The PDK used here is ASAP7 with modified .lib files: the timing, capacitance and power values were changed, while the .lef, .gds and wire RC files are unchanged. All results below are for the modified .lib, and differ from what the original PDK gives.

<file path="src/rtl/accum_buf_pkg.sv">
// Shared types and arithmetic helpers for the multi-channel output
// accumulation buffer. Optional saturation is selected by ACCUM_BUF_SAT_EN.
package accum_buf_pkg;

  // Working width for the lane helpers; lane and accumulator widths must stay below it.
  localparam int MAX_W = 64;

  typedef enum logic [1:0] {
    IDLE  = 2'd0,
    ACCUM = 2'd1,
    DRAIN = 2'd2
  } accum_buf_state_e;

  typedef struct packed {
    logic [MAX_W-1:0] sum;
    logic             sat;
  } sat_res_t;

  // Extend the low w bits of din to MAX_W bits, by sign or by zeros.
  function automatic logic [MAX_W-1:0] ext_lane(input logic [MAX_W-1:0] din,
                                                input int w,
                                                input logic is_signed);
    logic [MAX_W-1:0] low_mask;
    logic [MAX_W-1:0] sign_mask;
    logic             sign;
    low_mask  = ~({MAX_W{1'b1}} << w);
    sign_mask = {{(MAX_W-1){1'b0}}, 1'b1} << (w - 1);
    sign      = is_signed & (|(din & sign_mask));
    return (din & low_mask) | (sign ? ~low_mask : '0);
  endfunction

  // Add an already-extended addend to an acc_w-bit accumulator and clamp
  // the result to the acc_w-bit signed or unsigned range.
  function automatic sat_res_t sat_add(input logic [MAX_W-1:0] acc,
                                       input logic [MAX_W-1:0] addend,
                                       input int acc_w,
                                       input logic is_signed);
    sat_res_t         res;
    logic [MAX_W-1:0] low_mask;
    logic [MAX_W-1:0] half;
    logic [MAX_W-1:0] s;
    logic [MAX_W-1:0] upper;
    low_mask = ~({MAX_W{1'b1}} << acc_w);
    half     = low_mask >> 1;
    s        = ext_lane(acc, acc_w, is_signed) + addend;
    upper    = s & ~half;
    res.sat  = 1'b0;
    res.sum  = s & low_mask;
    if (is_signed) begin
      // Representable only if every bit from acc_w-1 upward equals the sign.
      if (upper != '0 && upper != ~half) begin
        res.sat = 1'b1;
        res.sum = s[MAX_W-1] ? (~half & low_mask) : half;
      end
    end else if ((s & ~low_mask) != '0) begin
      res.sat = 1'b1;
      res.sum = low_mask;
    end
    return res;
  endfunction

endpackage

</file>
<file path="src/rtl/accum_lane.sv">
// One accumulation lane: extend the incoming lane value and add it into
// the lane register. With ACCUM_BUF_SAT_EN the add saturates and a sticky
// flag records any clamp; otherwise the add wraps.
module accum_lane
  import accum_buf_pkg::*;
#(
  parameter int IN_W  = 20,
  parameter int ACC_W = 32
) (
  input  logic             clk_i,
  input  logic             rst_ni,
  input  logic             clear,
  input  logic             add_en,
  input  logic             is_signed,
  input  logic [IN_W-1:0]  lane_data,
  output logic [ACC_W-1:0] acc
`ifdef ACCUM_BUF_SAT_EN
  ,output logic            sat_flag
`endif
);

  logic [ACC_W-1:0] acc_reg;
  logic [ACC_W-1:0] acc_next;
  logic [MAX_W-1:0] addend;

`ifdef ACCUM_BUF_SAT_EN
  logic     sat_reg;
  logic     sat_next;
  sat_res_t res;
`endif

  // Next accumulator value: clear wins, otherwise add the extended lane.
  always_comb begin
    addend   = ext_lane(MAX_W'(lane_data), IN_W, is_signed);
    acc_next = acc_reg;
`ifdef ACCUM_BUF_SAT_EN
    sat_next = sat_reg;
    res      = sat_add(MAX_W'(acc_reg), addend, ACC_W, is_signed);
    if (clear) begin
      acc_next = '0;
      sat_next = 1'b0;
    end else if (add_en) begin
      acc_next = ACC_W'(res.sum);
      sat_next = sat_reg | res.sat;
    end
`else
    if (clear) begin
      acc_next = '0;
    end else if (add_en) begin
      acc_next = acc_reg + ACC_W'(addend);
    end
`endif
  end

  // Lane state register.
  always_ff @(posedge clk_i or negedge rst_ni) begin
    if (!rst_ni) begin
      acc_reg <= '0;
`ifdef ACCUM_BUF_SAT_EN
      sat_reg <= 1'b0;
`endif
    end else begin
      acc_reg <= acc_next;
`ifdef ACCUM_BUF_SAT_EN
      sat_reg <= sat_next;
`endif
    end
  end

  assign acc = acc_reg;
`ifdef ACCUM_BUF_SAT_EN
  assign sat_flag = sat_reg;
`endif

endmodule

</file>
<file path="src/rtl/accum_buffer_array.sv">
// Multi-channel output accumulation buffer. Accumulates NUM_CH lanes over a
// programmable number of beats, then drains one channel per handshake.
// Optional per-lane saturation and sat_flag_o port: define ACCUM_BUF_SAT_EN.
module accum_buffer_array
  import accum_buf_pkg::*;
#(
  parameter int  NUM_CH  = 4,
  parameter int  IN_W    = 20,
  parameter int  ACC_W   = 32,
  parameter int  MAX_LEN = 256,
  localparam int CNT_W   = $clog2(MAX_LEN + 1),
  localparam int CH_W    = (NUM_CH > 1) ? $clog2(NUM_CH) : 1
) (
  input  logic                   clk_i,
  input  logic                   rst_ni,
  input  logic                   clear_i,
  input  logic                   cfg_signed_i,
  input  logic [CNT_W-1:0]       cfg_acc_len_i,
  input  logic                   in_valid_i,
  output logic                   in_ready_o,
  input  logic [NUM_CH*IN_W-1:0] in_data_i,
  output logic                   out_valid_o,
  input  logic                   out_ready_i,
  output logic [ACC_W-1:0]       out_data_o,
  output logic [CH_W-1:0]        out_ch_o,
  output logic                   out_last_o,
  output logic                   busy_o
`ifdef ACCUM_BUF_SAT_EN
  ,output logic [NUM_CH-1:0]     sat_flag_o
`endif
);

  localparam logic [CH_W-1:0]  LAST_CH = CH_W'(NUM_CH - 1);
  localparam logic             ONE_CH  = (NUM_CH == 1);

  accum_buf_state_e state_reg;
  logic [CNT_W-1:0] count_reg;
  logic [CNT_W-1:0] len_reg;
  logic [CH_W-1:0]  ptr_reg;
  logic             in_ready_reg;
  logic             out_valid_reg;
  logic             out_last_reg;
  logic             busy_reg;

  logic [CNT_W-1:0] cfg_len;
  logic [CNT_W-1:0] count_inc;
  logic             beat_hs;
  logic             drain_hs;
  logic             drain_done;
  logic             lane_clear;
  logic             lane_add;
  logic [ACC_W-1:0] lane_acc [NUM_CH];

  assign beat_hs    = in_valid_i & in_ready_reg;
  assign drain_hs   = out_valid_reg & out_ready_i;
  assign drain_done = drain_hs & out_last_reg;
  assign lane_clear = clear_i | drain_done;
  assign lane_add   = beat_hs & ~clear_i;
  assign count_inc  = count_reg + CNT_W'(1);

  // Group length as latched on the first beat: 0 means 1, capped at MAX_LEN.
  always_comb begin
    cfg_len = cfg_acc_len_i;
    if (cfg_acc_len_i == '0) begin
      cfg_len = CNT_W'(1);
    end else if (cfg_acc_len_i > CNT_W'(MAX_LEN)) begin
      cfg_len = CNT_W'(MAX_LEN);
    end
  end

  // Group FSM with beat counter, drain pointer and registered handshake outputs.
  always_ff @(posedge clk_i or negedge rst_ni) begin
    if (!rst_ni) begin
      state_reg     <= IDLE;
      count_reg     <= '0;
      len_reg       <= '0;
      ptr_reg       <= '0;
      in_ready_reg  <= 1'b1;
      out_valid_reg <= 1'b0;
      out_last_reg  <= 1'b0;
      busy_reg      <= 1'b0;
    end else if (clear_i) begin
      state_reg     <= IDLE;
      count_reg     <= '0;
      len_reg       <= '0;
      ptr_reg       <= '0;
      in_ready_reg  <= 1'b1;
      out_valid_reg <= 1'b0;
      out_last_reg  <= 1'b0;
      busy_reg      <= 1'b0;
    end else begin
      case (state_reg)
        IDLE: begin
          if (beat_hs) begin
            len_reg   <= cfg_len;
            count_reg <= CNT_W'(1);
            busy_reg  <= 1'b1;
            if (cfg_len == CNT_W'(1)) begin
              state_reg     <= DRAIN;
              in_ready_reg  <= 1'b0;
              out_valid_reg <= 1'b1;
              out_last_reg  <= ONE_CH;
            end else begin
              state_reg <= ACCUM;
            end
          end
        end
        ACCUM: begin
          if (beat_hs) begin
            count_reg <= count_inc;
            if (count_inc == len_reg) begin
              state_reg     <= DRAIN;
              in_ready_reg  <= 1'b0;
              out_valid_reg <= 1'b1;
              out_last_reg  <= ONE_CH;
            end
          end
        end
        DRAIN: begin
          if (drain_hs) begin
            if (out_last_reg) begin
              state_reg     <= IDLE;
              count_reg     <= '0;
              len_reg       <= '0;
              ptr_reg       <= '0;
              in_ready_reg  <= 1'b1;
              out_valid_reg <= 1'b0;
              out_last_reg  <= 1'b0;
              busy_reg      <= 1'b0;
            end else begin
              ptr_reg      <= ptr_reg + CH_W'(1);
              out_last_reg <= ((ptr_reg + CH_W'(1)) == LAST_CH);
            end
          end
        end
        default: begin
          state_reg <= IDLE;
        end
      endcase
    end
  end

  // One accumulator per channel.
  for (genvar gi = 0; gi < NUM_CH; gi++) begin : g_lane
    accum_lane #(
      .IN_W  (IN_W),
      .ACC_W (ACC_W)
    ) u_lane (
      .clk_i     (clk_i),
      .rst_ni    (rst_ni),
      .clear     (lane_clear),
      .add_en    (lane_add),
      .is_signed (cfg_signed_i),
      .lane_data (in_data_i[gi*IN_W +: IN_W]),
      .acc       (lane_acc[gi])
`ifdef ACCUM_BUF_SAT_EN
      ,.sat_flag (sat_flag_o[gi])
`endif
    );
  end

  // Drain mux; data and channel read as zero while no result is offered.
  always_comb begin
    out_data_o = '0;
    out_ch_o   = '0;
    if (out_valid_reg) begin
      out_data_o = lane_acc[ptr_reg];
      out_ch_o   = ptr_reg;
    end
  end

  assign in_ready_o  = in_ready_reg;
  assign out_valid_o = out_valid_reg;
  assign out_last_o  = out_last_reg;
  assign busy_o      = busy_reg;

endmodule
</file>
<file path="config.mk">
export PLATFORM = asap7
export DESIGN_NAME = accum_buffer_array
export DESIGN_NICKNAME = d
export VERILOG_FILES = /design/src/rtl/accum_buf_pkg.sv /design/src/rtl/accum_lane.sv /design/src/rtl/accum_buffer_array.sv
export SDC_FILE = /design/constraint.sdc
export NUM_CORES = 1
export LEC_CHECK = 0
export BUFFER_PORTS_ARGS = -buffer_cell BUFx2_ASAP7_75t_R
export CAP_MARGIN = 25
export CORE_MARGIN = 1
export CORE_UTILIZATION = 55
export CORNER = WC
export CTS_CLUSTER_DIAMETER = 20
export DETAILED_ROUTE_END_ITERATION = 12
export GPL_ROUTABILITY_DRIVEN = 0
export PLACE_DENSITY_LB_ADDON = 0.25
export SETUP_SLACK_MARGIN = 5.0
export SYNTH_ARGS = -nofsm -noshare
export SYNTH_HDL_FRONTEND = slang
export SYNTH_HIERARCHICAL = 1
export SYNTH_MINIMUM_KEEP_SIZE = 0
export SYNTH_SLANG_ARGS = --single-unit
export WC_NLDM_LIB_FILES = /design/modified/asap7sc7p5t_AO_RVT_SS_nldm_211120.lib /design/modified/asap7sc7p5t_INVBUF_RVT_SS_nldm_220122.lib /design/modified/asap7sc7p5t_OA_RVT_SS_nldm_211120.lib /design/modified/asap7sc7p5t_SIMPLE_RVT_SS_nldm_211120.lib /design/modified/asap7sc7p5t_SEQ_RVT_SS_nldm_220123.lib
</file>
<file path="constraint.sdc">
# times in ps, capacitances in fF
create_clock -name clk_i -period 1110 [get_ports clk_i]
set_input_delay 111 -clock clk_i [delete_from_list [all_inputs] [get_ports clk_i]]
set_output_delay 111 -clock clk_i [all_outputs]
set_load 1 [all_outputs]
</file>
<file path="asap7_excerpts/config.mk">
# Excerpt of asap7/config.mk
# The design's config.mk overrides what is set with ?=.
export DONT_USE_CELLS          = *x1p*_ASAP7* *xp*_ASAP7*
export DONT_USE_CELLS          += SDF* ICG*
export IO_PLACER_H             ?= M4
export IO_PLACER_V             ?= M5
export MIN_ROUTING_LAYER       ?= M2
export MIN_CLK_ROUTING_LAYER   ?= M4
export MAX_ROUTING_LAYER       ?= M7
</file>
<file path="asap7_excerpts/tech.lef">
# Excerpt of asap7/lef/asap7_tech_1x_201209.lef
LAYER M2
  TYPE ROUTING ;
  DIRECTION HORIZONTAL ;
  WIDTH 0.018 ;
  PITCH 0.045 0.036 ;
END M2
LAYER M3
  TYPE ROUTING ;
  DIRECTION VERTICAL ;
  PITCH 0.036 ;
  WIDTH 0.018 ;
END M3
LAYER M4
  TYPE ROUTING ;
  DIRECTION HORIZONTAL ;
  PITCH 0.048 ;
  WIDTH 0.024 ;
END M4
LAYER M5
  TYPE ROUTING ;
  DIRECTION VERTICAL ;
  PITCH 0.048 ;
  WIDTH 0.024 ;
END M5
LAYER M6
  TYPE ROUTING ;
  DIRECTION HORIZONTAL ;
  PITCH 0.064 ;
  WIDTH 0.032 ;
END M6
LAYER M7
  TYPE ROUTING ;
  DIRECTION VERTICAL ;
  PITCH 0.064 ;
  WIDTH 0.032 ;
  TYPE ROUTING ;
  DIRECTION VERTICAL ;
END M7
# Excerpt of asap7/lef/asap7sc7p5t_28_R_1x_220121a.lef
SITE asap7sc7p5t
  CLASS CORE ;
  SIZE 0.054 BY 0.270 ;
END asap7sc7p5t
</file>
<file path="asap7_excerpts/setRC.tcl">
# Excerpt of asap7/setRC.tcl
# kohm/um and fF/um, for estimates until the routed wires are extracted.
set_layer_rc -layer M2 -resistance 4.62311E-02 -capacitance 1.84542E-01
set_layer_rc -layer M3 -resistance 3.63251E-02 -capacitance 1.53955E-01
set_layer_rc -layer M4 -resistance 2.03083E-02 -capacitance 1.89434E-01
set_layer_rc -layer M5 -resistance 1.93005E-02 -capacitance 1.71593E-01
set_layer_rc -layer M6 -resistance 1.18619E-02 -capacitance 1.76146E-01
set_layer_rc -layer M7 -resistance 1.25311E-02 -capacitance 1.47030E-01
set_wire_rc -signal -resistance 3.23151E-02 -capacitance 1.73323E-01
set_wire_rc -clock -resistance 5.13971E-02 -capacitance 1.44549E-01
</file>
<file path="asap7_excerpts/modified/cells.lib">
/* modified .lib (not the original values) */
/* An excerpt, not the whole library; the values are the modified ones that the flow read. It holds,
   for a selection of cell families, the type with the most total area after synthesis (run 1). Some
   cells of the worst setup path after synthesis (run 1) are included. Some of that path's arcs have
   their delay table, with only the index points near the path's slews and loads. Of an arc's
   conditions, only those that set its delay on the path are kept. Further tables are examples, with
   their first few index points only. Units and nominal conditions, the same in each file, are given
   once. Other cells, attributes and tables are omitted. */
/* /design/modified/asap7sc7p5t_AO_RVT_SS_nldm_211120.lib (modified) */
library (asap7sc7p5t_AO_RVT_SS_nldm_211120) {
  delay_model : table_lookup;
  capacitive_load_unit (1,ff);
  leakage_power_unit : "1pW";
  time_unit : "1ps";
  voltage_unit : "1V";
  input_threshold_pct_fall : 50;
  input_threshold_pct_rise : 50;
  nom_voltage : 0.63;
  output_threshold_pct_fall : 50;
  output_threshold_pct_rise : 50;
  slew_lower_threshold_pct_fall : 10;
  slew_lower_threshold_pct_rise : 10;
  slew_upper_threshold_pct_fall : 90;
  slew_upper_threshold_pct_rise : 90;
  lu_table_template (delay_template_7x7_x1) {
    variable_1 : input_net_transition;
    variable_2 : total_output_net_capacitance;
  }
  cell (AO21x1_ASAP7_75t_R) {
    area : 0.08748;
    leakage_power () {
      value : 1116.9;
    }
    pin (Y) {
      direction : output;
      function : "(A1 * A2) + (B)";
    }
    pin (A1) {
      direction : input;
      capacitance : 0.488781;
    }
    pin (A2) {
      direction : input;
      capacitance : 0.501839;
    }
    pin (B) {
      direction : input;
      capacitance : 0.502684;
    }
  }
  cell (AO221x1_ASAP7_75t_R) {
    area : 0.1458;
    pin (Y) {
      direction : output;
      function : "(A1 * A2) + (B1 * B2) + (C)";
      timing () {
        related_pin : "B2";
        timing_sense : positive_unate;
        timing_type : combinational;
        when : "(A1 * !A2 * B1 * !C)";
        cell_rise (delay_template_7x7_x1) {
          index_1 ("5, 10, 20");
          index_2 ("0.72, 1.44");
          values ( \
            "36.3595, 42.773", \
            "37.729, 44.1394", \
            "40.3943, 46.7926" \
          );
        }
      }
    }
    pin (A1) {
      direction : input;
      capacitance : 0.415297;
    }
    pin (A2) {
      direction : input;
      capacitance : 0.384435;
    }
    pin (B1) {
      direction : input;
      capacitance : 0.459473;
    }
    pin (B2) {
      direction : input;
      capacitance : 0.428508;
    }
    pin (C) {
      direction : input;
      capacitance : 0.4255;
    }
  }
}
/* /design/modified/asap7sc7p5t_INVBUF_RVT_SS_nldm_220122.lib (modified) */
library (asap7sc7p5t_INVBUF_RVT_SS_nldm_211120) {
  lu_table_template (delay_template_7x7_x1) {
    variable_1 : input_net_transition;
    variable_2 : total_output_net_capacitance;
  }
  cell (BUFx2_ASAP7_75t_R) {
    area : 0.0729;
    leakage_power () {
      value : 660.065;
    }
    pin (Y) {
      direction : output;
      function : "A";
      timing () {
        related_pin : "A";
        timing_sense : positive_unate;
        timing_type : combinational;
        cell_rise (delay_template_7x7_x1) {
          index_1 ("10, 20, 40");
          index_2 ("1.44, 2.88");
          values ( \
            "22.8847, 27.5143", \
            "26.0104, 30.5982", \
            "31.9307, 36.5364" \
          );
        }
      }
    }
    pin (A) {
      direction : input;
      capacitance : 0.45585;
    }
  }
  cell (INVx1_ASAP7_75t_R) {
    area : 0.04374;
    leakage_power () {
      value : 304.078;
    }
    pin (Y) {
      direction : output;
      function : "!A";
      timing () {
        related_pin : "A";
        timing_sense : negative_unate;
        timing_type : combinational;
        cell_rise (delay_template_7x7_x1) {
          index_1 ("5, 10, 20");
          index_2 ("0.72, 1.44");
          values ( \
            "8.64435, 12.7223", \
            "10.1838, 14.2898", \
            "13.2327, 17.4251" \
          );
        }
      }
    }
    pin (A) {
      direction : input;
      capacitance : 0.71767;
    }
  }
}
/* /design/modified/asap7sc7p5t_OA_RVT_SS_nldm_211120.lib (modified) */
library (asap7sc7p5t_OA_RVT_SS_nldm_211120) {
  lu_table_template (delay_template_7x7_x1) {
    variable_1 : input_net_transition;
    variable_2 : total_output_net_capacitance;
  }
  cell (OA211x2_ASAP7_75t_R) {
    area : 0.11664;
    leakage_power () {
      value : 1122.36;
    }
    pin (Y) {
      direction : output;
      function : "(A1 * B * C) + (A2 * B * C)";
    }
    pin (A1) {
      direction : input;
      capacitance : 0.556597;
    }
    pin (A2) {
      direction : input;
      capacitance : 0.592126;
    }
    pin (B) {
      direction : input;
      capacitance : 0.448879;
    }
    pin (C) {
      direction : input;
      capacitance : 0.461442;
    }
  }
  cell (OA21x2_ASAP7_75t_R) {
    area : 0.10206;
    pin (Y) {
      direction : output;
      function : "(A1 * B) + (A2 * B)";
      timing () {
        related_pin : "A1";
        timing_sense : positive_unate;
        timing_type : combinational;
        cell_rise (delay_template_7x7_x1) {
          index_1 ("10, 20, 40");
          index_2 ("1.44, 2.88");
          values ( \
            "42.1988, 49.9263", \
            "46.7903, 54.4811", \
            "55.4904, 63.1541" \
          );
        }
      }
    }
    pin (A1) {
      direction : input;
      capacitance : 0.630996;
    }
    pin (A2) {
      direction : input;
      capacitance : 0.667797;
    }
    pin (B) {
      direction : input;
      capacitance : 0.653878;
    }
  }
}
/* /design/modified/asap7sc7p5t_SIMPLE_RVT_SS_nldm_211120.lib (modified) */
library (asap7sc7p5t_SIMPLE_RVT_SS_nldm_211120) {
  lu_table_template (delay_template_7x7_x1) {
    variable_1 : input_net_transition;
    variable_2 : total_output_net_capacitance;
  }
  power_lut_template (power_template_7x7_x1) {
    variable_1 : input_transition_time;
    variable_2 : total_output_net_capacitance;
  }
  cell (AND2x2_ASAP7_75t_R) {
    area : 0.08748;
    leakage_power () {
      value : 767.876;
    }
    pin (Y) {
      direction : output;
      function : "(A * B)";
      internal_power () {
        related_pin : "B";
        rise_power (power_template_7x7_x1) {
          index_1 ("5, 10");
          index_2 ("1.44, 2.88");
          values ( \
            "0.0833088, 0.0869388", \
            "0.08229, 0.0856794" \
          );
        }
      }
    }
    pin (A) {
      direction : input;
      capacitance : 0.420646;
    }
    pin (B) {
      direction : input;
      capacitance : 0.460965;
    }
  }
  cell (AND4x1_ASAP7_75t_R) {
    area : 0.10206;
    pin (Y) {
      direction : output;
      function : "(A * B * C * D)";
      timing () {
        related_pin : "C";
        timing_sense : positive_unate;
        timing_type : combinational;
        cell_rise (delay_template_7x7_x1) {
          index_1 ("20, 40, 80");
          index_2 ("1.44, 2.88");
          values ( \
            "56.1383, 67.8874", \
            "60.2839, 71.9867", \
            "67.6722, 79.6891" \
          );
        }
      }
    }
    pin (A) {
      direction : input;
      capacitance : 0.519877;
    }
    pin (B) {
      direction : input;
      capacitance : 0.480285;
    }
    pin (C) {
      direction : input;
      capacitance : 0.47687;
    }
    pin (D) {
      direction : input;
      capacitance : 0.494892;
    }
  }
  cell (MAJx2_ASAP7_75t_R) {
    area : 0.13122;
    leakage_power () {
      value : 1076.26;
    }
    pin (Y) {
      direction : output;
      function : "(A * B) + (A * C) + (B * C)";
      timing () {
        related_pin : "C";
        timing_sense : positive_unate;
        timing_type : combinational;
        when : "(A * !B)";
        cell_rise (delay_template_7x7_x1) {
          index_1 ("40, 80, 160, 320");
          index_2 ("1.44, 2.88");
          values ( \
            "53.8176, 61.1751", \
            "64.6687, 72.2413", \
            "80.3937, 88.3714", \
            "101.845, 110.465" \
          );
        }
      }
    }
    pin (A) {
      direction : input;
      capacitance : 0.633703;
    }
    pin (B) {
      direction : input;
      capacitance : 1.1927;
    }
    pin (C) {
      direction : input;
      capacitance : 1.00619;
    }
  }
  cell (NAND2x1_ASAP7_75t_R) {
    area : 0.08748;
    leakage_power () {
      value : 509.95;
    }
    pin (Y) {
      direction : output;
      function : "(!A) + (!B)";
      timing () {
        related_pin : "A";
        timing_sense : negative_unate;
        timing_type : combinational;
        cell_rise (delay_template_7x7_x1) {
          index_1 ("5, 10");
          index_2 ("0.72, 1.44");
          values ( \
            "12.6808, 16.7017", \
            "14.0737, 18.1291" \
          );
        }
      }
    }
    pin (A) {
      direction : input;
      capacitance : 0.860156;
    }
    pin (B) {
      direction : input;
      capacitance : 0.859733;
    }
  }
  cell (NOR2x1_ASAP7_75t_R) {
    area : 0.08748;
    leakage_power () {
      value : 865.619;
    }
    pin (Y) {
      direction : output;
      function : "(!A * !B)";
      timing () {
        related_pin : "A";
        timing_sense : negative_unate;
        timing_type : combinational;
        cell_rise (delay_template_7x7_x1) {
          index_1 ("5, 10");
          index_2 ("0.72, 1.44, 2.88");
          values ( \
            "12.5502, 16.7353, 25.0142", \
            "14.0191, 18.2353, 26.5481" \
          );
        }
      }
    }
    pin (A) {
      direction : input;
      capacitance : 0.82738;
    }
    pin (B) {
      direction : input;
      capacitance : 0.840976;
    }
  }
  cell (OR3x1_ASAP7_75t_R) {
    area : 0.08748;
    leakage_power () {
      value : 540.783;
    }
    pin (Y) {
      direction : output;
      function : "(A) + (B) + (C)";
      timing () {
        related_pin : "A";
        timing_sense : positive_unate;
        timing_type : combinational;
        cell_rise (delay_template_7x7_x1) {
          index_1 ("5, 10, 20");
          index_2 ("0.72, 1.44, 2.88");
          values ( \
            "17.9032, 22.4388, 31.1298", \
            "19.5263, 24.0841, 32.8161", \
            "22.7631, 27.2967, 35.9294" \
          );
        }
      }
    }
    pin (A) {
      direction : input;
      capacitance : 0.477786;
    }
    pin (B) {
      direction : input;
      capacitance : 0.444486;
    }
    pin (C) {
      direction : input;
      capacitance : 0.444939;
    }
  }
  cell (TIEHIx1_ASAP7_75t_R) {
    area : 0.04374;
    leakage_power () {
      value : 0.428838;
    }
    pin (H) {
      direction : output;
      function : "1";
    }
  }
  cell (XNOR2x2_ASAP7_75t_R) {
    area : 0.16038;
    leakage_power () {
      value : 1574.38;
    }
    pin (Y) {
      direction : output;
      function : "(A * B) + (!A * !B)";
      timing () {
        related_pin : "A";
        timing_sense : positive_unate;
        timing_type : combinational;
        when : "B";
        cell_rise (delay_template_7x7_x1) {
          index_1 ("5, 10, 20");
          index_2 ("1.44, 2.88, 5.76");
          values ( \
            "26.7475, 31.6838, 40.2128", \
            "27.8575, 32.7955, 41.3254", \
            "30.0453, 34.9743, 43.5068" \
          );
        }
      }
      internal_power () {
        related_pin : "B";
        when : "!A";
        rise_power (power_template_7x7_x1) {
          index_1 ("5, 10, 20");
          index_2 ("1.44, 2.88, 5.76");
          values ( \
            "0.27327, 0.277169, 0.280943", \
            "0.27077, 0.274586, 0.278375", \
            "0.268303, 0.272142, 0.275949" \
          );
        }
      }
    }
    pin (A) {
      direction : input;
      capacitance : 0.775884;
    }
    pin (B) {
      direction : input;
      capacitance : 0.73856;
    }
  }
}
/* /design/modified/asap7sc7p5t_SEQ_RVT_SS_nldm_220123.lib (modified) */
library (asap7sc7p5t_SEQ_RVT_SS_nldm_220123) {
  lu_table_template (delay_template_7x7) {
    variable_1 : input_net_transition;
    variable_2 : total_output_net_capacitance;
  }
  power_lut_template (passive_power_template_7x1) {
    variable_1 : input_transition_time;
  }
  cell (DFFASRHQNx1_ASAP7_75t_R) {
    area : 0.37908;
    leakage_power () {
      value : 1401.54;
    }
    pin (QN) {
      direction : output;
      function : "IQN";
      timing () {
        related_pin : "CLK";
        timing_sense : non_unate;
        timing_type : rising_edge;
        cell_fall (delay_template_7x7) {
          index_1 ("5, 10, 20");
          index_2 ("2.88, 5.76");
          values ( \
            "98.6993, 118.222", \
            "100.462, 119.972", \
            "103.961, 123.479" \
          );
        }
      }
    }
    pin (CLK) {
      direction : input;
      capacitance : 0.499079;
      internal_power () {
        when : "(!D * !RESETN * !SETN * !QN)";
        rise_power (passive_power_template_7x1) {
          index_1 ("5, 10, 20");
          values ( \
            "0.197409, 0.195947, 0.193632" \
          );
        }
      }
    }
    pin (D) {
      direction : input;
      capacitance : 0.606983;
    }
    pin (RESETN) {
      direction : input;
      capacitance : 0.809629;
    }
    pin (SETN) {
      direction : input;
      capacitance : 1.18037;
    }
    ff (IQN,IQNN) {
      clear : "!SETN";
      clocked_on : "CLK";
      next_state : "!D";
      preset : "!RESETN";
    }
  }
}
</file>
# results with the modified .lib
-- Cells and area after synthesis (run 1), for the excerpt's cell types
- instances and area (library cell ; count ; area (um^2)):
    DFFASRHQNx1 ; 154 ; 58.378
    AND2x2 ; 297 ; 25.982
    XNOR2x2 ; 124 ; 19.887
    AO21x1 ; 221 ; 19.333
    OA211x2 ; 120 ; 13.997
    BUFx2 ; 177 ; 12.903
    NAND2x1 ; 130 ; 11.372
    OA21x2 ; 105 ; 10.716
    OR3x1 ; 115 ; 10.060
    NOR2x1 ; 100 ; 8.748
    INVx1 ; 198 ; 8.661
    AO221x1 ; 41 ; 5.978
    AND4x1 ; 50 ; 5.103
    MAJx2 ; 28 ; 3.674
    TIEHIx1 ; 5 ; 0.219
    other types (36) ; 846 ; 97.059
    all cells ; 2711 ; 312.070

-- Slew, load and delay along the worst setup path after synthesis (run 1)
Ideal clock, no wire load.
- path kind: reg-to-reg
- launch clock arrival: 0.0 ps
- arc by arc (library cell ; timing arc ; edges ; input slew (ps) ; fanout ; load capacitance (fF) ; cell delay (ps) ; arrival at the output (ps)):
    DFFASRHQNx1 ; CLK -> QN ; rise -> fall ; 0.0 ; 5 ; 4.77 ; 109.8 ; 109.8
    FAx1 ; B -> CON ; fall -> rise ; 73.9 ; 2 ; 1.78 ; 83.1 ; 192.8
    MAJx2 ; C -> Y ; rise -> rise ; 114.0 ; 2 ; 1.46 ; 71.4 ; 264.2
    OA211x2 ; B -> Y ; rise -> rise ; 27.8 ; 3 ; 1.65 ; 61.1 ; 325.3
    OA21x2 ; A1 -> Y ; rise -> rise ; 32.2 ; 1 ; 0.43 ; 46.7 ; 372.0
    AO221x1 ; B2 -> Y ; rise -> rise ; 16.8 ; 1 ; 0.53 ; 37.8 ; 409.8
    BUFx3 ; A -> Y ; rise -> rise ; 20.6 ; 8 ; 5.20 ; 31.7 ; 441.6
    AND4x1 ; C -> Y ; rise -> rise ; 26.8 ; 2 ; 2.09 ; 62.8 ; 504.4
    OA31x2 ; A1 -> Y ; rise -> rise ; 44.7 ; 1 ; 0.38 ; 63.7 ; 568.1
    AO221x1 ; A2 -> Y ; rise -> rise ; 19.3 ; 1 ; 0.46 ; 42.5 ; 610.6
    BUFx2 ; A -> Y ; rise -> rise ; 19.7 ; 1 ; 0.61 ; 23.2 ; 633.9
- arrival time: 633.9 ps
- data required time: 1078.7 ps
- setup slack: 444.8 ps

# results with the modified .lib
==> flow_results.xml, run 1 <==
<?xml version="1.0" encoding="UTF-8"?>
<metrics>
  <group name="status">
    <metric name="status" unit="">finished, final reports clean</metric>
  </group>
  <group name="placement">
    <metric name="hpwl" unit="um">6450</metric>
    <metric name="place.port_buffers" unit="">132</metric>
    <metric name="placed_instances" unit="">2978</metric>
  </group>
  <group name="sta">
    <metric name="final_min_period_over_clock_period" unit="%">71.3</metric>
    <metric name="slew_headroom" unit="%">18.5</metric>
    <metric name="grt_setup_unrepaired" unit="">no</metric>
    <metric name="max_slew.worst_pin.slew" unit="ps">261</metric>
    <metric name="setup-violations-final" unit="">0</metric>
    <metric name="clock.fmax" unit="MHz">1260</metric>
    <metric name="finalMaxSlewViolations" unit="">0</metric>
    <metric name="final_critical_delay_including_setup_and_external_delays" unit="ps">791</metric>
    <metric name="final.setup_skew" unit="ps">8.63</metric>
    <metric name="summed_negative_setup_slack_over_all_endpoints" unit="ps">0</metric>
    <metric name="timing_hold_violations_final" unit="">0</metric>
  </group>
  <group name="floorplan">
    <metric name="core-area" unit="um^2">558</metric>
    <metric name="die-area" unit="um^2">667</metric>
    <metric name="io_pins" unit="">133</metric>
    <metric name="row_count" unit="">87</metric>
    <metric name="initial_core_utilization" unit="%">55.9</metric>
    <metric name="die_width" unit="um">25.8</metric>
    <metric name="die_height" unit="um">25.8</metric>
  </group>
  <group name="clock_tree">
    <metric name="cts_max_path_buffers" unit="">2</metric>
    <metric name="clk_pin_slew_worst_paths" unit="ps">17</metric>
    <metric name="clkLatencyLatePin" unit="ps">100</metric>
    <metric name="cts-resized-gates" unit="">0</metric>
    <metric name="htree_levels" unit="">4</metric>
    <metric name="cts_made_buffers" unit="">17</metric>
    <metric name="cts_sinks" unit="">154</metric>
    <metric name="clock-root-buffer" unit="">BUFx8_ASAP7_75t_R</metric>
    <metric name="postCtsSetupRepairBufs" unit="">0</metric>
    <metric name="post_cts_hold_buffer_count" unit="">0</metric>
    <metric name="clock_tree_from_tritoncts" unit="">done</metric>
  </group>
  <group name="cells_and_area">
    <metric name="syn2layout_area_growth" unit="%">4.78</metric>
    <metric name="layoutNonFillerInstCount" unit="">3010</metric>
    <metric name="n_antenna_cell" unit="">0</metric>
    <metric name="fillCellCount" unit="">3106</metric>
    <metric name="most_frequent_standard_cell_in_the_layout_excluding_fill_and_tap_cells" unit="">AND2x2_ASAP7_75t_R</metric>
    <metric name="drive_gt1_share" unit="%">38.4</metric>
    <metric name="num-nets-final" unit="">2922</metric>
    <metric name="most-common-layout-cells" unit="">297 x AND2x2_ASAP7_75t_R, 221 x AO21x1_ASAP7_75t_R, 197 x INVx1_ASAP7_75t_R, 179 x AND3x1_ASAP7_75t_R</metric>
    <metric name="largest_register_ff_count" unit="">128</metric>
  </group>
  <group name="synthesis">
    <metric name="synth_flop_cell" unit="">DFFASRHQNx1_ASAP7_75t_R</metric>
    <metric name="postSynth.asyncResetShare" unit="%">100</metric>
    <metric name="synth-seq-area-share" unit="%">18.7</metric>
    <metric name="biggest_area_contributors_in_the_synthesized_netlist" unit="">DFFASRHQNx1_ASAP7_75t_R 19%, AND2x2_ASAP7_75t_R 8.3%, XNOR2x2_ASAP7_75t_R 6.4%, AO21x1_ASAP7_75t_R 6.2%, AND3x1_ASAP7_75t_R 5.0%</metric>
    <metric name="synth-seq-cells" unit="">154</metric>
    <metric name="post_synth_num_cell_types" unit="">51</metric>
    <metric name="netlist.area_leader.share" unit="%">18.7</metric>
    <metric name="synth_top_cell_by_area" unit="">DFFASRHQNx1_ASAP7_75t_R</metric>
    <metric name="syn-cell-area" unit="um^2">312</metric>
    <metric name="synthesis.instances" unit="">2711</metric>
    <metric name="postSynthAreaPerCell" unit="um^2">0.115</metric>
    <metric name="yosys_warnings" unit="">36</metric>
  </group>
  <group name="grt">
    <metric name="grt_first_pass_wirelength" unit="um">12700</metric>
    <metric name="overflow" unit="">0</metric>
    <metric name="grt_max_degree" unit="">69</metric>
    <metric name="grt_usage" unit="%">14.8</metric>
    <metric name="number_of_global_route_vias_before_repair" unit="">23573</metric>
  </group>
  <group name="detailed_routing">
    <metric name="drtIter0Drc" unit="">790</metric>
    <metric name="detail_route.vias_per_cell" unit="">9.11</metric>
    <metric name="routedWlPerCell" unit="um">2.81</metric>
    <metric name="route.vias.total" unit="">27412</metric>
    <metric name="drt-total-wl" unit="um">8460</metric>
    <metric name="final_antenna_net_count" unit="">0</metric>
    <metric name="drc_errors" unit="">0</metric>
    <metric name="detailedRoute.firstPassIterationCount" unit="">4</metric>
  </group>
  <group name="critical_path">
    <metric name="crit_type" unit="">reg2reg</metric>
    <metric name="rrSetupSlack" unit="ps">319</metric>
    <metric name="startpoint_type" unit="">flip-flop</metric>
    <metric name="setup.worst_path.end_class" unit="">flip-flop</metric>
    <metric name="timing.critical_path.arrival" unit="ps">877</metric>
    <metric name="critical_path_required" unit="ps">1195</metric>
    <metric name="reg2regPathDepth" unit="">11</metric>
    <metric name="path_max_fanout" unit="">35</metric>
  </group>
  <group name="hold_path">
    <metric name="holdCritPathClass" unit="">in2async</metric>
  </group>
  <group name="pwr">
    <metric name="totalPowerFinal" unit="uW">624</metric>
    <metric name="power_leakage" unit="uW">1.91</metric>
    <metric name="power.density_cell_area" unit="nW/um^2">1910</metric>
    <metric name="ir_worst_vdd" unit="mV">1.03</metric>
  </group>
  <group name="job">
    <metric name="number_of_violations_of_the_max_capacitance_limit" unit="">0</metric>
  </group>
</metrics>
metal layers:
layer	wire, um	up-vias	GRT usage, %
M7	0	-	0
M6	0	0	0
M5	200	0	2.73
M4	1110	212	3.27
M3	4150	2375	30.2
M2	3000	15041	35.8
M1	-	9784	-
final timing paths:
path	from	end
max	out_valid_o$_DFFE_PN0P_	g_lane[2].u_lane/acc[30]$_DFFE_PN0P_
min	rst_ni	g_lane[2].u_lane/acc[5]$_DFFE_PN0P_
max reg2reg	out_valid_o$_DFFE_PN0P_	g_lane[2].u_lane/acc[30]$_DFFE_PN0P_
min reg2reg	len_reg[5]$_DFFE_PN0P_	len_reg[5]$_DFFE_PN0P_
max in group asynchronous	rst_ni	in_ready_o$_DFFE_PN1P_
min in group clk_i	cfg_acc_len_i[4]	len_reg[4]$_DFFE_PN0P_
final cells by class:
type	instances	area [um^2]	area share (%)
inverter	250	11.9	3.64
timing repair buffer	148	11.2	3.43
sequential	154	58.4	17.9
tap	174	5.07	1.55
multi-input combinational	2098	226	69.1
clock inverter	10	0.889	0.272
tie	154	6.74	2.06
clock buffer	22	6.85	2.10
cells in the mapped netlist, drive strengths merged (15+ instances only):
master and number:
NOR2 100, AND2 299, OAI22 15, OR5 16, AO221 41, AO32 59
INV 250, AOI21 81, AND3 179, XNOR2 125, AO211 15, AOI211 28
OR3 115, BUF 204, AO21 223, OA21 105, DFFASRHQN 154, AND4 51
OA211 120, OAI21 58, XOR2 21, OR2 94, MAJ 28, NAND2 130
OR4 55, AND5 36, AO22 34
cell families (layout without fill, tap and decap cells):
| family | after synthesis | after routing | share of synthesized area (%) |
|---|---|---|---|
| DFF | 154 | 154 | 18.7 |
| AOI/OAI and AO/OA | 835 | 835 | 31.8 |
| adders and majority gates | 32 | 32 | 1.44 |
| other | 5 | 154 | 0.0701 |
| and+or+nand+nor | 1085 | 1085 | 31.7 |
| buffers and inverters | 454 | 430 | 8.83 |
| xor gates and xnor gates | 146 | 146 | 7.51 |
metrics by stage:
step | util, % | hold WS [ps] | setup slack [ps] | cell area (um^2)
4_1_cts | 58.6 | 33.8 | 331 | 327
2_1_floorplan | - | 70.3 | 445 | 319
3_3_place_gp | 57.2 | 85.3 | 346 | 319
3_5_place_dp | 57.2 | 86.3 | 337 | 319
5_1_grt | 58.6 | 33.8 | 296 | 327
6_report | 58.6 | 33.4 | 319 | 327
critical path, stage by stage, from the launching register on:
cell and delay, ps:
DFFASRHQNx1_ASAP7_75t_R 110, INVx1_ASAP7_75t_R 20, BUFx3_ASAP7_75t_R 60, AO31x2_ASAP7_75t_R 87, BUFx3_ASAP7_75t_R 77, INVx1_ASAP7_75t_R 23, BUFx3_ASAP7_75t_R 47, AND3x1_ASAP7_75t_R 99
AND2x2_ASAP7_75t_R 68, OA211x2_ASAP7_75t_R 75, AO21x1_ASAP7_75t_R 39, OR4x1_ASAP7_75t_R 54
power breakdown:
| part | total, uW | switching, uW | internal (uW) | leakage (uW) |
|---|---|---|---|---|
| logic | 344 | 210 | 132 | 1.74 |
| registers | 141 | 34.0 | 107 | 0.104 |
| clock network | 138 | 69.4 | 68.7 | 0.0589 |
Note: power is estimated with default switching activity, not from simulation.
==> run 2: changes to the inputs <==
- clock period: 1110 -> 782 ps (I/O delays scaled with it)
# results with the modified .lib
==> run 2 against run 1 <==
- combinational power rose by 43%
- clock power rose by 33%
- core utilization rose by 0.18 points
- clock-buffer cell count fell by 2
- largest power group unchanged
- clock skew rose by 1.2 ps
- highest routed layer is now M6
- setup slack got worse by 260 ps
- total power rose by 40%
==> flow_results.xml, run 2 (synthesis gave the netlist of run 1 again) <==
<?xml version="1.0" encoding="UTF-8"?>
<metrics>
  <group name="cells_and_area">
    <metric name="most_frequent_standard_cell_in_the_layout_excluding_fill_and_tap_cells" unit="">AND2x2_ASAP7_75t_R</metric>
    <metric name="drive_gt1_share" unit="%">38.8</metric>
    <metric name="syn2layout_area_growth" unit="%">5.11</metric>
    <metric name="layoutNonFillerInstCount" unit="">3030</metric>
    <metric name="most-common-layout-cells" unit="">297 x AND2x2_ASAP7_75t_R, 221 x AO21x1_ASAP7_75t_R, 197 x INVx1_ASAP7_75t_R, 179 x AND3x1_ASAP7_75t_R</metric>
    <metric name="num-nets-final" unit="">2943</metric>
    <metric name="n_antenna_cell" unit="">0</metric>
    <metric name="largest_register_ff_count" unit="">128</metric>
  </group>
  <group name="placement">
    <metric name="placed_instances" unit="">2998</metric>
    <metric name="placement_setup_slack" unit="ps">69.9</metric>
    <metric name="hpwl" unit="um">6510</metric>
    <metric name="place.port_buffers" unit="">132</metric>
  </group>
  <group name="critical_path">
    <metric name="setup.worst_path.end_class" unit="">flip-flop</metric>
    <metric name="startpoint" unit="">g_lane[1].u_lane/acc[1]$_DFFE_PN0P_</metric>
    <metric name="worst_path_most_repeated_cell" unit="">AO221x1_ASAP7_75t_R</metric>
    <metric name="cp_cell_sequence" unit="">FAx1 &gt; MAJx2 &gt; OA211x2 &gt; OA21x2 &gt; AO221x1 &gt; AND4x1 &gt; OA31x2 &gt; AO221x1</metric>
    <metric name="timing.critical_path.arrival" unit="ps">786</metric>
    <metric name="critical-path-max-stage-delay" unit="ps">120</metric>
    <metric name="critical_path_required" unit="ps">848</metric>
    <metric name="rrSetupSlack" unit="ps">61</metric>
    <metric name="path_max_fanout" unit="">8</metric>
    <metric name="crit_type" unit="">reg2reg</metric>
    <metric name="critical-path-slowest-cell" unit="">DFFASRHQNx1_ASAP7_75t_R</metric>
    <metric name="reg2reg_from" unit="">g_lane[1].u_lane/acc[1]$_DFFE_PN0P_</metric>
    <metric name="startpoint_type" unit="">flip-flop</metric>
  </group>
  <group name="floorplan">
    <metric name="die-area" unit="um^2">667</metric>
    <metric name="initial_core_utilization" unit="%">55.9</metric>
    <metric name="io_pins" unit="">133</metric>
    <metric name="row_count" unit="">87</metric>
    <metric name="die_width" unit="um">25.8</metric>
    <metric name="die_height" unit="um">25.8</metric>
    <metric name="core-area" unit="um^2">558</metric>
  </group>
  <group name="sta">
    <metric name="final_min_period_over_clock_period" unit="%">92.2</metric>
    <metric name="finalMaxSlewViolations" unit="">0</metric>
    <metric name="grt_setup_unrepaired" unit="">no</metric>
    <metric name="final_critical_delay_including_setup_and_external_delays" unit="ps">721</metric>
    <metric name="max_slew.worst_pin.slew" unit="ps">263</metric>
    <metric name="slew_headroom" unit="%">17.7</metric>
    <metric name="final_critical_path_setup_slack" unit="ps">61.3</metric>
    <metric name="setup-violations-final" unit="">0</metric>
    <metric name="hold_slack" unit="ps">10.9</metric>
    <metric name="clock.fmax" unit="MHz">1390</metric>
    <metric name="final.setup_skew" unit="ps">9.84</metric>
    <metric name="timing_hold_violations_final" unit="">0</metric>
    <metric name="summed_negative_setup_slack_over_all_endpoints" unit="ps">0</metric>
  </group>
  <group name="detailed_routing">
    <metric name="final_antenna_net_count" unit="">0</metric>
    <metric name="drtIter0Drc" unit="">796</metric>
    <metric name="route.vias.total" unit="">27016</metric>
    <metric name="drc_errors" unit="">0</metric>
    <metric name="detailedRoute.firstPassIterationCount" unit="">4</metric>
    <metric name="drt-total-wl" unit="um">8440</metric>
    <metric name="detail_route.vias_per_cell" unit="">8.92</metric>
    <metric name="routedWlPerCell" unit="um">2.78</metric>
  </group>
  <group name="hold_path">
    <metric name="hold_start" unit="">cfg_acc_len_i[5]</metric>
    <metric name="holdCritPathClass" unit="">in2reg</metric>
  </group>
  <group name="pwr">
    <metric name="p_seq_share" unit="%">22.7</metric>
    <metric name="comb_power_share" unit="%">56.2</metric>
    <metric name="netSwitchingPower" unit="uW">445</metric>
    <metric name="power.density_cell_area" unit="nW/um^2">2670</metric>
    <metric name="power_leakage" unit="uW">1.91</metric>
    <metric name="totalPowerFinal" unit="uW">875</metric>
    <metric name="swShare" unit="%">50.9</metric>
    <metric name="clockPowerShare" unit="%">21.1</metric>
    <metric name="cellInternalPower" unit="uW">428</metric>
    <metric name="ir_worst_vdd" unit="mV">1.35</metric>
  </group>
  <group name="clock_tree">
    <metric name="post_cts_hold_buffer_count" unit="">1</metric>
    <metric name="cts_sinks" unit="">154</metric>
    <metric name="htree_levels" unit="">4</metric>
    <metric name="clock_tree_from_tritoncts" unit="">done</metric>
    <metric name="cts_made_buffers" unit="">17</metric>
    <metric name="cts-resized-gates" unit="">0</metric>
    <metric name="cts_max_path_buffers" unit="">2</metric>
    <metric name="postCtsSetupRepairBufs" unit="">0</metric>
    <metric name="clkLatencyLatePin" unit="ps">101</metric>
    <metric name="clk_pin_slew_worst_paths" unit="ps">18</metric>
    <metric name="clock-root-buffer" unit="">BUFx8_ASAP7_75t_R</metric>
  </group>
  <group name="status">
    <metric name="status" unit="">finished, final reports clean</metric>
  </group>
  <group name="job">
    <metric name="number_of_violations_of_the_max_capacitance_limit" unit="">0</metric>
  </group>
  <group name="grt">
    <metric name="grt_usage" unit="%">14.8</metric>
    <metric name="grt_first_pass_wirelength" unit="um">12700</metric>
    <metric name="number_of_global_route_vias_before_repair" unit="">23643</metric>
    <metric name="grt_max_degree" unit="">69</metric>
    <metric name="overflow" unit="">0</metric>
  </group>
</metrics>
run 2: cell types whose count changed in the layout (fill, tap and decap cells not counted), sizes merged:
cell	before	now
BUF	170	189
INV	260	261
run 2: stage by stage:
| step | instance area (um^2) | utilization (%) |
|---|---|---|
| 6_report | 328 | 58.8 |
| 5_1_grt | 328 | 58.8 |
| 4_1_cts | 328 | 58.8 |
| 3_5_place_dp | 321 | 57.5 |
| 3_3_place_gp | 321 | 57.5 |
| 2_1_floorplan | 319 | - |
run 2: critical path, delay by kind of cell, from the launching register on:
kind / cells / cell delay [ps]
AO/OA/AOI/OAI: 5 / 319
adder cells (fa/ha/maj): 2 / 164
flip-flops: 1 / 120
AND/OR/NAND/NOR: 1 / 81
run 2: per-layer routing:
layer,up-vias,GRT usage [%],routed length (um)
M1,9825,-,-
M2,14862,34.9,3000
M3,2114,30.1,4140
M4,211,4.23,1080
M5,4,2.66,200
M6,0,0,1
M7,-,0,0
run 2: cell type report:
class / instances / area (um^2)
tie cells: 154 / 6.74
inverters: 250 / 11.9
fillers: 3035 / 230
repair buffers: 169 / 13.0
well taps: 174 / 5.07
clock inverters: 11 / 0.991
multi-input cells: 2098 / 226
clock buffers: 20 / 6.01
flip-flops and latches: 154 / 58.4
run 2: final timing paths:
check	end	depth (start not counted)
min in group asynchronous	g_lane[2].u_lane/acc[3]$_DFFE_PN0P_	2
min	len_reg[5]$_DFFE_PN0P_	3
max	g_lane[1].u_lane/acc[18]$_DFFE_PN0P_	8
max in group asynchronous	g_lane[1].u_lane/acc[11]$_DFFE_PN0P_	4
min reg2reg	len_reg[3]$_DFFE_PN0P_	1
max reg2reg	g_lane[1].u_lane/acc[18]$_DFFE_PN0P_	8
run 2: power by group through the flow:
stage	Clock, uW	Sequential [uW]	Combinational [uW]
CTS	185	198	485
global route	192	201	513
detailed placement	0	200	483
floorplan	0	181	420
finish	184	199	491
global placement	0	199	476
==> run 3: changes to the inputs <==
--- a/config.mk
+++ b/config.mk
@@ -17,2 +17,3 @@
 export SETUP_SLACK_MARGIN = 5.0
+export SLEW_MARGIN = 20
 export SYNTH_ARGS = -nofsm -noshare
==> constraint.sdc (replaced) <==
# times in ps, capacitances in fF
create_clock -name clk_i -period 782 [get_ports clk_i]
set_input_delay 0 -clock clk_i [delete_from_list [all_inputs] [get_ports clk_i]]
set_output_delay 0 -clock clk_i [all_outputs]
set_load 1 [all_outputs]
# results with the modified .lib
==> run 3 against run 2 <==
- highest routed layer is now M5
- non-clock buffer count up 127
- largest power group unchanged
- sequential share of layout area shrank 0.53 points
- setup slack got worse by 17 ps
- critical path depth rose by 2
- via count up 3.3%
- wire length up 1.6%
- clock-buffer cell count stayed put
- critical endpoint unchanged
- core utilization rose by 1.8 points
==> flow_results.xml, run 3 (synthesis gave the netlist of run 1 again) <==
<?xml version="1.0" encoding="UTF-8"?>
<metrics>
  <group name="clock_tree">
    <metric name="clk_pin_slew_worst_paths" unit="ps">18</metric>
    <metric name="postCtsSetupRepairBufs" unit="">0</metric>
    <metric name="clock-root-buffer" unit="">BUFx8_ASAP7_75t_R</metric>
    <metric name="cts_max_path_buffers" unit="">2</metric>
    <metric name="clkLatencyLatePin" unit="ps">102</metric>
    <metric name="htree_levels" unit="">4</metric>
    <metric name="post_cts_hold_buffer_count" unit="">127</metric>
    <metric name="clock_tree_from_tritoncts" unit="">done</metric>
    <metric name="cts_sinks" unit="">154</metric>
    <metric name="cts_made_buffers" unit="">17</metric>
  </group>
  <group name="critical_path">
    <metric name="path_max_fanout" unit="">8</metric>
    <metric name="cp_cell_sequence" unit="">INVx1 &gt; NAND2x1 &gt; FAx1 &gt; MAJx2 &gt; OA211x2 &gt; OA21x2 &gt; AO221x1 &gt; AND4x1 &gt; OA31x2 &gt; AO221x1</metric>
    <metric name="critical_path_required" unit="ps">849</metric>
    <metric name="critical-path-max-stage-delay" unit="ps">96</metric>
    <metric name="setup.worst_path.end_class" unit="">flip-flop</metric>
    <metric name="timing.critical_path.arrival" unit="ps">804</metric>
    <metric name="startpoint_type" unit="">flip-flop</metric>
    <metric name="critical-path-slowest-cell" unit="">DFFASRHQNx1_ASAP7_75t_R</metric>
    <metric name="worst_path_most_repeated_cell" unit="">AO221x1_ASAP7_75t_R</metric>
    <metric name="crit_type" unit="">reg2reg</metric>
  </group>
  <group name="status">
    <metric name="status" unit="">finished, final reports clean</metric>
  </group>
  <group name="detailed_routing">
    <metric name="detailroute.wirelength.m3" unit="um">4230</metric>
    <metric name="route.vias.total" unit="">27911</metric>
    <metric name="detail_route.vias_per_cell" unit="">8.84</metric>
    <metric name="routedWlPerCell" unit="um">2.71</metric>
    <metric name="m2_length" unit="um">2910</metric>
    <metric name="drtIter0Drc" unit="">795</metric>
    <metric name="drt-total-wl" unit="um">8570</metric>
    <metric name="detailedRoute.firstPassIterationCount" unit="">4</metric>
    <metric name="drc_errors" unit="">0</metric>
    <metric name="m4_length" unit="um">1210</metric>
    <metric name="final_antenna_net_count" unit="">0</metric>
  </group>
  <group name="sta">
    <metric name="timing_hold_violations_final" unit="">0</metric>
    <metric name="slew_headroom" unit="%">24.0</metric>
    <metric name="grt_setup_unrepaired" unit="">no</metric>
    <metric name="final_min_period_over_clock_period" unit="%">94.3</metric>
    <metric name="final_critical_path_setup_slack" unit="ps">44.7</metric>
    <metric name="setup-violations-final" unit="">0</metric>
    <metric name="finalMaxSlewViolations" unit="">0</metric>
    <metric name="summed_negative_setup_slack_over_all_endpoints" unit="ps">0</metric>
    <metric name="max_slew.worst_pin.slew" unit="ps">243</metric>
    <metric name="final_critical_delay_including_setup_and_external_delays" unit="ps">737</metric>
    <metric name="clock.fmax" unit="MHz">1360</metric>
    <metric name="final.setup_skew" unit="ps">10.2</metric>
  </group>
  <group name="cells_and_area">
    <metric name="n_antenna_cell" unit="">0</metric>
    <metric name="largest_register_ff_count" unit="">128</metric>
    <metric name="most_frequent_standard_cell_in_the_layout_excluding_fill_and_tap_cells" unit="">AND2x2_ASAP7_75t_R</metric>
    <metric name="drive_gt1_share" unit="%">41.5</metric>
    <metric name="syn2layout_area_growth" unit="%">8.34</metric>
    <metric name="most-common-layout-cells" unit="">297 x AND2x2_ASAP7_75t_R, 257 x BUFx2_ASAP7_75t_R, 221 x AO21x1_ASAP7_75t_R, 197 x INVx1_ASAP7_75t_R, 179 x AND3x1_ASAP7_75t_R</metric>
    <metric name="num-nets-final" unit="">3070</metric>
    <metric name="fillCellCount" unit="">3041</metric>
  </group>
  <group name="grt">
    <metric name="busiest_layer_in_global_routing" unit="">M2</metric>
    <metric name="overflow" unit="">0</metric>
    <metric name="number_of_global_route_vias_before_repair" unit="">24577</metric>
    <metric name="grt_max_degree" unit="">69</metric>
    <metric name="global_route.usage.m2" unit="%">34.9</metric>
    <metric name="grtUsagem3" unit="%">30.8</metric>
    <metric name="grt_usage" unit="%">15.0</metric>
    <metric name="use_m4" unit="%">4.19</metric>
    <metric name="grt_first_pass_wirelength" unit="um">12900</metric>
  </group>
  <group name="pwr">
    <metric name="power.density_cell_area" unit="nW/um^2">2660</metric>
    <metric name="ir_worst_vdd" unit="mV">1.54</metric>
    <metric name="power_leakage" unit="uW">1.97</metric>
  </group>
  <group name="hold_path">
    <metric name="holdCritPathClass" unit="">in2reg</metric>
  </group>
  <group name="floorplan">
    <metric name="core-area" unit="um^2">558</metric>
    <metric name="die-area" unit="um^2">667</metric>
    <metric name="die_width" unit="um">25.8</metric>
    <metric name="die_height" unit="um">25.8</metric>
    <metric name="initial_core_utilization" unit="%">55.9</metric>
    <metric name="row_count" unit="">87</metric>
    <metric name="io_pins" unit="">133</metric>
  </group>
  <group name="placement">
    <metric name="placement_setup_slack" unit="ps">62.6</metric>
    <metric name="place.port_buffers" unit="">132</metric>
    <metric name="hpwl" unit="um">6470</metric>
  </group>
  <group name="job">
    <metric name="number_of_violations_of_the_max_capacitance_limit" unit="">0</metric>
  </group>
</metrics>
## run 3: cell count changes in the layout (fill, tap and decap cells not counted), moves of 2 or more
cell / change
BUFx3_ASAP7_75t_R: -4
INVx4_ASAP7_75t_R: -3
BUFx4f_ASAP7_75t_R: +2
BUFx2_ASAP7_75t_R: +125
INVx5_ASAP7_75t_R: +2
INVx6_ASAP7_75t_R: +2
BUFx6f_ASAP7_75t_R: +3
## run 3: critical path, delay by kind of cell, from the launching register on
family,cells,cell delay (ps)
buf+inv,1,32
simple gates,2,103
fa+ha+maj,2,147
flops,1,96
compound gates,5,323
## run 3: stage by stage
stage               hold slack (ps)  cells  area [um^2]  utilization (%)  total power [uW]
global placement               26.0   2997          321             57.5               675
finish                         5.65   3158          338             60.6               900
detailed placement             26.3   2999          321             57.6               684
CTS                          0.0523   3158          338             60.6               891
global route                   1.38   3158          338             60.6               931
floorplan                     -40.7   2860          319                -               600
## run 3: cell type report
type,count,area (um^2),area share [%]
clock buffer,20,6.33,1.87
clock inverter,12,1.17,0.345
inverter,250,11.9,3.52
multi-input combinational,2098,226,66.8
sequential,154,58.4,17.3
tap,174,5.07,1.50
tie,154,6.74,1.99
timing repair buffer,296,22.6,6.68
## run 3: where the power goes
part / switching (uW) / internal [uW] / total, uW
combinational: 306 / 199 / 506
clock: 102 / 91.6 / 194
sequential: 46.8 / 152 / 199
total: 455 / 443 / 900
## run 3: worst paths after layout
path / slack [ps] / startpoint / depth (start not counted) / end
max: 45 / g_lane[1].u_lane/acc[0]$_DFFE_PN0P_ / 10 / g_lane[1].u_lane/acc[18]$_DFFE_PN0P_
min: 6 / in_data_i[35] / 5 / g_lane[1].u_lane/acc[15]$_DFFE_PN0P_
max reg2reg: 45 / g_lane[1].u_lane/acc[0]$_DFFE_PN0P_ / 10 / g_lane[1].u_lane/acc[18]$_DFFE_PN0P_
min reg2reg: 109 / len_reg[7]$_DFFE_PN0P_ / 2 / len_reg[7]$_DFFE_PN0P_
max in group asynchronous: 682 / rst_ni / 6 / count_reg[4]$_DFFE_PN0P_
min in group asynchronous: 22 / rst_ni / 6 / g_lane[2].u_lane/acc[14]$_DFFE_PN0P_
## run 3: per-layer routing
layer / vias up / share of wire, %
M7: - / 0
M6: 0 / 0
M5: 0 / 2.6
M4: 203 / 14
M3: 2357 / 49
M2: 15271 / 34
M1: 10080 / -
